===== config.mk =====
export PLATFORM = asap7
export DESIGN_NAME = rng_conditioner
export DESIGN_NICKNAME = d
export VERILOG_FILES = /design/src/rtl/rng_conditioner_pkg.sv /design/src/rtl/rng_byte_fifo.sv /design/src/rtl/rng_conditioner.sv
export SDC_FILE = /design/constraint.sdc
export NUM_CORES = 1
export LEC_CHECK = 0
export BUFFER_PORTS_ARGS = -buffer_cell BUFx2_ASAP7_75t_R
export CORE_MARGIN = 1.2
export CORE_UTILIZATION = 25
export CORNER = BC
export CTS_BUF_LIST = BUFx4_ASAP7_75t_R
export DETAILED_ROUTE_END_ITERATION = 10
export PLACE_DENSITY_LB_ADDON = 0.15
export SLEW_MARGIN = 20
export SYNTH_ARGS = -nofsm -noshare
export SYNTH_HDL_FRONTEND = slang
export SYNTH_SLANG_ARGS = --single-unit

===== constraint.sdc =====
# times in ps, capacitances in fF
create_clock -name i_clk -period 240 [get_ports i_clk]
set_input_delay 36 -clock i_clk [delete_from_list [all_inputs] [get_ports i_clk]]
set_output_delay 36 -clock i_clk [all_outputs]
set_load 5 [all_outputs]

===== src/rtl/rng_conditioner_pkg.sv =====
// rtl/rng_conditioner_pkg.sv - shared constants and helpers for the rng conditioner
package rng_conditioner_pkg;

  localparam int BYTE_W = 8;
  localparam int LANES  = 2;

  // Address width for a power-of-two FIFO; the pointers carry one extra wrap bit.
  function automatic int ptr_w(input int depth);
    return (depth <= 2) ? 1 : $clog2(depth);
  endfunction

endpackage


===== src/rtl/rng_byte_fifo.sv =====
// rtl/rng_byte_fifo.sv - first-word-fall-through byte FIFO; head reads 0 when empty
module rng_byte_fifo
  import rng_conditioner_pkg::*;
#(
  parameter int DEPTH = 4
) (
  input  logic              i_clk,
  input  logic              i_reset,
  input  logic              i_push,
  input  logic [BYTE_W-1:0] i_data,
  input  logic              i_pop,
  output logic [BYTE_W-1:0] o_data,
  output logic              o_full,
  output logic              o_empty
);

  localparam int PW = ptr_w(DEPTH);

  logic [BYTE_W-1:0] mem_q [DEPTH];
  logic [PW:0]       wr_q, wr_d, rd_q, rd_d;
  logic              do_push, do_pop;

  assign o_empty = (wr_q == rd_q);
  assign o_full  = (wr_q[PW] != rd_q[PW]) && (wr_q[PW-1:0] == rd_q[PW-1:0]);
  assign do_pop  = i_pop & ~o_empty;
  // A pop on the same edge frees the slot, so a full FIFO still accepts the push.
  assign do_push = i_push & (~o_full | do_pop);
  assign o_data  = o_empty ? '0 : mem_q[rd_q[PW-1:0]];

  always_comb begin
    wr_d = wr_q;
    rd_d = rd_q;
    if (do_push) wr_d = wr_q + (PW+1)'(1);
    if (do_pop)  rd_d = rd_q + (PW+1)'(1);
  end

  always_ff @(posedge i_clk) begin
    if (i_reset) begin
      wr_q <= '0;
      rd_q <= '0;
    end else begin
      wr_q <= wr_d;
      rd_q <= rd_d;
    end
  end

  always_ff @(posedge i_clk) begin
    if (do_push) mem_q[wr_q[PW-1:0]] <= i_data;
  end

endmodule


===== src/rtl/rng_conditioner.sv =====
// rtl/rng_conditioner.sv - von Neumann debias, LSB-first byte packing, repetition health test
module rng_conditioner
  import rng_conditioner_pkg::*;
#(
  parameter int REP_LIMIT  = 16,
  parameter int FIFO_DEPTH = 4
) (
  input  logic              i_clk,
  input  logic              i_reset,
  input  logic              i_en,
  input  logic [LANES-1:0]  i_raw,
  input  logic              i_raw_valid,
  output logic [BYTE_W-1:0] o_data,
  output logic              o_valid,
  input  logic              i_ready,
  output logic              o_drop,
  output logic              o_health_fail
);

  logic              phase_q, phase_d;
  logic [LANES-1:0]  stored_q, stored_d;
  logic [2:0]        cnt_q, cnt_d;
  logic [BYTE_W-1:0] buf_q, buf_d;
  logic [LANES-1:0]  last_q, last_d;
  logic [7:0]        run_q, run_d, run_next;
  logic              fail_q, fail_d;
  logic              drop_q, drop_d;
  logic              accept, trip, push, pop, fifo_full, fifo_empty;
  logic [BYTE_W-1:0] push_data;

  assign accept   = i_en & i_raw_valid & ~fail_q;
  // run_q == 0 only straight after reset, so the first sample always starts a run of 1.
  assign run_next = (run_q != 8'd0 && i_raw == last_q) ? run_q + 8'd1 : 8'd1;
  assign trip     = accept && (run_next == 8'(REP_LIMIT));
  assign pop      = o_valid & i_ready;

  always_comb begin
    phase_d   = phase_q;
    stored_d  = stored_q;
    cnt_d     = cnt_q;
    buf_d     = buf_q;
    last_d    = last_q;
    run_d     = run_q;
    fail_d    = fail_q;
    push      = 1'b0;
    push_data = '0;
    if (accept) begin
      last_d = i_raw;
      run_d  = run_next;
      if (trip) begin
        fail_d  = 1'b1;
        phase_d = 1'b0;
        cnt_d   = '0;
        buf_d   = '0;
      end else if (!phase_q) begin
        stored_d = i_raw;
        phase_d  = 1'b1;
      end else begin
        phase_d = 1'b0;
        // Lane 0 is inserted first so it lands in the lower bit position.
        for (int l = 0; l < LANES; l++) begin
          if (stored_q[l] != i_raw[l]) begin
            buf_d[cnt_d] = stored_q[l];
            if (cnt_d == 3'd7) begin
              push      = 1'b1;
              push_data = buf_d;
              buf_d     = '0;
              cnt_d     = '0;
            end else begin
              cnt_d = cnt_d + 3'd1;
            end
          end
        end
      end
    end
    drop_d = push & fifo_full & ~pop;
  end

  always_ff @(posedge i_clk) begin
    if (i_reset) begin
      phase_q  <= 1'b0;
      stored_q <= '0;
      cnt_q    <= '0;
      buf_q    <= '0;
      last_q   <= '0;
      run_q    <= '0;
      fail_q   <= 1'b0;
      drop_q   <= 1'b0;
    end else begin
      phase_q  <= phase_d;
      stored_q <= stored_d;
      cnt_q    <= cnt_d;
      buf_q    <= buf_d;
      last_q   <= last_d;
      run_q    <= run_d;
      fail_q   <= fail_d;
      drop_q   <= drop_d;
    end
  end

  rng_byte_fifo #(.DEPTH(FIFO_DEPTH)) u_fifo (
    .i_clk   (i_clk),
    .i_reset (i_reset),
    .i_push  (push),
    .i_data  (push_data),
    .i_pop   (pop),
    .o_data  (o_data),
    .o_full  (fifo_full),
    .o_empty (fifo_empty)
  );

  assign o_valid       = ~fifo_empty;
  assign o_drop        = drop_q;
  assign o_health_fail = fail_q;

endmodule


==> flow_summary.json, run 1 <==
{
  "synth_xor_area_share_pct": 5.22,
  "synth_comb_area_leader": "simple AND/OR/NAND/NOR gates",
  "ant_nets": 0,
  "drcViolationCount": 0,
  "worstPathMaxFanout": 5,
  "min_period_ps": 231,
  "tightest_slew_ps": 89.4,
  "core_area_sq_um": 240,
  "yosys_warnings": 1,
  "cts_inserted_buffers": 9,
  "setup_viol": 0,
  "drt-pass1-iter-count": 4,
  "path_clk_slew_ps": 20,
  "syn_area_per_cell_sq_um": 0.124,
  "syn-num-nets": 503,
  "max_freq_mhz": 4330,
  "hold_violations": 0,
  "syn_area_sq_um": 61.5,
  "finalWirelength_mm": 1.43,
  "clock_latency_ps": 49,
  "pre_cts_slack_ps": 5.39,
  "cts_sinks": 65,
  "num_vias": 4576,
  "synth_area_leader_cell": "DFFHQNx1",
  "dpl.hpwl_mm": 1.03,
  "layout_worst_path_cycle_share_pct": 96.2,
  "async_reset_ff_share_pct": 0,
  "min_path_type": "in2reg",
  "start_util_pct": 25.6,
  "arrival_ps": 278,
  "stdcell_area_sq_um": 69.1,
  "dpl_cell_area_sq_um": 66.8,
  "n_antenna_cell": 0,
  "vdd_drop_max_mv": 3.61,
  "root_buffer": "BUFx4",
  "grt_pass1_wl_mm": 2.21,
  "crit_type": "reg2reg",
  "die_w_microns": 18.1,
  "finalSetupTns_ps": 0,
  "required_ps": 287,
  "p_leak_nw": 48.3,
  "synth_area_leaders": "DFFHQNx1, AO21x1, NAND2x1, NOR2x1, OA211x2",
  "grt_usage_pct": 5.35,
  "relSlewSlack_pct": 72.1,
  "synth_compound_area_share_pct": 26.7,
  "post_drt_wl_per_cell_microns": 2.17,
  "design.die.area_sq_um": 327,
  "drt_iter0_drc": 77,
  "area_delta_synth_final_pct": 12.4,
  "fp-row-count": 57,
  "synth_seq_cells": 65,
  "final_core_util_pct": 28.8,
  "synthAdderAreaFrac_pct": 0.213,
  "post_drt_via_cell_ratio": 6.96,
  "cts.path.max_buffers": 2,
  "ys_dominant_reg_cell": "DFFHQNx1",
  "place_congestion": 0.561,
  "outcome": "completed",
  "worstSetupEndpointType": "register",
  "powerDensity_nw_per_um2": 11800,
  "grt_max_degree": 33,
  "netlist_instances": 496,
  "finClkSkew_ps": 3.74,
  "nets": 545,
  "yosysTopAreaCellShare_pct": 30.8,
  "synthDistinctLibCells": 42,
  "rsz0062_at_grt": "no",
  "synth-seq-area-share_pct": 30.8,
  "io-pin-count": 18,
  "io_buffer_count": 17,
  "grt_pass1_vias": 4239,
  "cap_violations": 0,
  "synthSimpleGateAreaFrac_pct": 29.0,
  "cp-start-kind": "register",
  "cts_tree": "built",
  "setup_slack_ps": 9.05,
  "chipHeight_microns": 18.1,
  "drv_slew": 0,
  "drive_above_1_share_pct": 34.4,
  "grt_overflow_total": 0,
  "htree_num_levels": 3
}
where the power goes:
part	internal (W)	switching (W)	total, W
sequential	0.000411	0.00000371	0.000414
combinational	0.0000506	0.0000616	0.000112
clock	0.000107	0.000180	0.000288
total	0.000568	0.000246	0.000814
state kept, by name, summed over array words and instances, names as in the netlist, named ones only:
register and cells:
buf_q 7, cnt_q 3, last_q 2, o_drop 1
o_health_fail 1, phase_q 1, run_q 8, stored_q 2
u_fifo.mem_q 32, u_fifo.rd_q 3, u_fifo.wr_q 3
area by class of cell:
cell class / count / area (sq um)
sequential: 65 / 19.0
tap: 114 / 3.32
fill: 1085 / 171
timing repair buffer: 63 / 5.72
multi-input combinational: 360 / 37.9
clock inverter: 7 / 0.598
inverter: 39 / 1.71
clock buffer: 9 / 0.919
Yosys cell counts (all sizes together) (5+ instances only):
cell type,n
AND4,11
AOI21,8
DFFHQN,65
OR3,19
AND3,18
OAI22,5
OAI21,9
AO221,6
OR4,10
INV,39
AO21,55
AND2,19
XNOR2,12
NOR2,47
AO22,5
NAND2,46
OA21,16
XOR2,8
OA211,24
BUF,33
OR2,13
AO32,8
metrics by stage:
step | power (W) | instances | hold slack (ps)
after floorplan | 0.000520 | 496 | 38.2
after global placement | 0.000542 | 635 | 42.3
after detailed placement | 0.000542 | 635 | 42.5
after CTS | 0.000821 | 654 | 9.01
after global routing | 0.000839 | 657 | 8.03
final | 0.000814 | 657 | 10.5
metal layers:
| metal | GRT usage (%) | wire [microns] | vias to the layer above |
|---|---|---|---|
| M1 | - | - | 1829 |
| M2 | 12.5 | 610 | 2521 |
| M3 | 10.9 | 712 | 200 |
| M4 | 1.43 | 81 | 26 |
| M5 | 1.16 | 24 | 0 |
| M6 | 0 | 0 | 0 |
| M7 | 0 | 0 | - |
cell usage in the layout (no fill, tap or decap), types with 3 or more instances in the layout:
cell type / n
DFFHQNx1: 65
AO21x1: 53
NAND2x1: 46
NOR2x1: 46
INVx1: 39
BUFx3: 38
OA211x2: 24
OR3x1: 19
AND2x2: 18
BUFx2: 18
AND3x1: 17
OA21x2: 16
OR2x2: 13
XNOR2x2: 12
OR4x1: 10
AND4x1: 10
OAI21x1: 9
BUFx4: 9
XOR2x2: 8
AO32x1: 8
AOI21x1: 8
AO221x1: 6
BUFx6f: 6
AO22x1: 5
OAI22x1: 5
AO211x2: 3
AOI211x1: 3
NAND3x1: 3
OA33x2: 3
INVx2: 3
repair_timing:
action	4_1_cts	5_1_grt
gates cloned	0	1
pin swaps	0	3
hold buffers	1	0
hold endpoints to repair	3	0
setup buffers	2	2
gates resized for setup	3	4
endpoints found under the setup margin	8	13
worst paths after layout:
check,startpoint,endpoint,slack (ps),depth (start not counted)
min,i_raw[1],last_q[1]$_SDFFE_PP0P_,11,2
min reg2reg,buf_q[6]$_SDFFE_PP0P_,buf_q[6]$_SDFFE_PP0P_,44,1
max reg2reg,run_q[2]$_SDFFE_PP0P_,cnt_q[2]$_SDFFE_PP0P_,9,8
max,run_q[2]$_SDFFE_PP0P_,cnt_q[2]$_SDFFE_PP0P_,9,8
cell families (layout without fill, tap and decap cells):
kind of cell	count (synthesis)	count (layout)
adders and majority gates	1	1
and+or+nand+nor	191	192
buffers and inverters	72	118
AOI/OAI and AO/OA	147	147
xor gates and xnor gates	20	20
DFF	65	65
worst max-delay path: stages, from the launching register on:
cell and delay [ps]:
DFFHQNx1 48, OR4x1 39, OR4x1 36, AO211x2 24
BUFx3 19, NAND2x1 17, BUFx3 19, OAI22x1 9
AND2x2 15
Power figures use the tool's default switching activity.
==> inputs of run 2 (changes only) <==
ABC_CLOCK_PERIOD_IN_PS = 240   (was unset)
BUFFER_PORTS_ARGS = -buffer_cell BUFx4_ASAP7_75t_R   (was -buffer_cell BUFx2_ASAP7_75t_R)
==> flow_summary.json, run 2 (synthesized netlist as in run 1, its figures left out) <==
{
  "outcome": "completed",
  "min_to": "o_health_fail$_SDFFE_PP0P_",
  "root_buffer": "BUFx4",
  "dpl.hpwl_microns": 988,
  "start_util_pct": 25.6,
  "largest_register_ffs": 32,
  "tightest_slew_ps": 83.9,
  "r2r_start": "run_q[1]$_SDFFE_PP0P_",
  "drv_slew": 0,
  "r2r_end": "u_fifo.mem_q[0][0]$_DFFE_PP_",
  "post_drt_wl_per_cell_microns": 2.13,
  "htree_num_levels": 3,
  "layout_worst_path_cycle_share_pct": 97.2,
  "fillers": 1119,
  "finalWirelength_mm": 1.39,
  "finClkSkew_ps": 2.93,
  "fp-row-count": 57,
  "drt-pass1-iter-count": 4,
  "finalSetupTns_ps": 0,
  "io-pin-count": 18,
  "vdd_drop_max_mv": 2.68,
  "design.die.area_sq_um": 327,
  "drt_iter0_drc": 100,
  "die_w_microns": 18.1,
  "final_common_cell": "DFFHQNx1",
  "rsz0062_at_grt": "no",
  "relSlewSlack_pct": 73.8,
  "powerDensity_nw_per_um2": 11800,
  "setup_viol": 0,
  "grt_pass1_wl_mm": 2.11,
  "path_clk_slew_ps": 18,
  "place_congestion": 0.562,
  "core_area_sq_um": 240,
  "m4WireLength_microns": 95,
  "n_antenna_cell": 0,
  "grt_pass1_vias": 4061,
  "worstPathMaxFanout": 32,
  "layout_common_cells": "DFFHQNx1, AO21x1, NAND2x1, NOR2x1, INVx1",
  "p_leak_nw": 48.3,
  "grt_overflow_total": 0,
  "grt_usage_pct": 5.09,
  "grt_max_degree": 33,
  "wl_m2_microns": 615,
  "r2r_cells": 6,
  "drive_above_1_share_pct": 34.0,
  "hold_depth": 3,
  "min_path_type": "in2reg",
  "crit_type": "reg2out",
  "nets": 541,
  "final_core_util_pct": 28.8,
  "num_vias": 4589,
  "max_freq_mhz": 4290,
  "hold_violations": 0,
  "clock_latency_ps": 48,
  "chipHeight_microns": 18.1,
  "post_drt_via_cell_ratio": 7.03,
  "min_period_ps": 233,
  "cts.path.max_buffers": 2,
  "cts_inserted_buffers": 9,
  "arrival_ps": 197,
  "min_from": "i_reset",
  "cts_tree": "built",
  "worstSetupEndpointType": "output port",
  "cp-start-kind": "register",
  "ant_nets": 0,
  "area_delta_synth_final_pct": 12.4,
  "cts_sinks": 65,
  "io_buffer_count": 17,
  "r2r_slack_ps": 8,
  "drcViolationCount": 0,
  "wl_m3_microns": 655,
  "required_ps": 204,
  "cap_violations": 0
}
-- run 2: cell count changes in the layout (fill, tap and decap cells not counted), sizes merged --
cell,previous run,this run
BUF,72,69
INV,46,45
-- run 2: per-stage QoR --
stage / instance area (sq um) / hold WS, ps / setup slack [ps] / power [W] / instances
after floorplan: 61.5 / 38.2 / 6.66 / 0.000520 / 496
after global placement: 66.9 / 41.7 / 5.15 / 0.000542 / 630
after detailed placement: 66.9 / 40.9 / 4.55 / 0.000542 / 630
after CTS: 68.8 / 10.8 / 0.701 / 0.000824 / 650
after global routing: 69.1 / 11.3 / 0.140 / 0.000840 / 653
final: 69.1 / 12.3 / 6.70 / 0.000818 / 653
-- run 2: worst max-delay path, stage by stage (launching register included) --
cell,delay (ps)
DFFHQNx1,41
BUFx6f,22
NAND2x1,8
OA211x2,27
OA21x2,17
BUFx4,21
-- run 2: power by group --
group | internal (W) | switching [W] | leakage (nW)
registers | 0.000411 | 0.00000390 | 9.59
clock network | 0.000116 | 0.000175 | 1.17
logic | 0.0000515 | 0.0000602 | 37.6
-- run 2: how the worst max path moves through the flow --
stage                                            from                      endpoint  slack, ps
after floorplan                 run_q[0]$_SDFFE_PP0P_  u_fifo.mem_q[0][3]$_DFFE_PP_          7
after global placement          run_q[1]$_SDFFE_PP0P_  u_fifo.mem_q[0][1]$_DFFE_PP_          5
after detailed placement        run_q[1]$_SDFFE_PP0P_  u_fifo.mem_q[0][1]$_DFFE_PP_          5
after CTS                 u_fifo.rd_q[1]$_SDFFE_PP0P_                     o_data[0]        0.7
after global routing                         register                     o_data[4]        0.1
final                                        register                     o_data[4]          7
-- run 2: final cells by class --
class	instances	area [sq um]	share of cell area, %
Sequential cell	65	19.0	27.4
Clock inverter	6	0.539	0.780
Inverter	39	1.71	2.47
Clock buffer	10	1.02	1.48
Timing Repair Buffer	59	5.86	8.48
Tap cell	114	3.32	4.81
Multi-Input combinational cell	360	37.7	54.6
-- run 2: metal layers --
metal / part of all wire [%] / track usage, % / vias to the layer above
M1: - / - / 1821
M2: 44 / 12.6 / 2542
M3: 47 / 9.60 / 209
M4: 6.8 / 1.42 / 17
M5: 1.6 / 1.28 / 0
M6: 0 / 0 / 0
M7: 0 / 0 / -
-- run 2: timing repair --
item,4_1_cts,5_1_grt
setup endpoints to repair,9,12
hold buffers,1,0
pin swaps,0,1
setup buffers,3,2
endpoints found under the hold margin,3,0
gates cloned,0,1
resized for setup,5,1
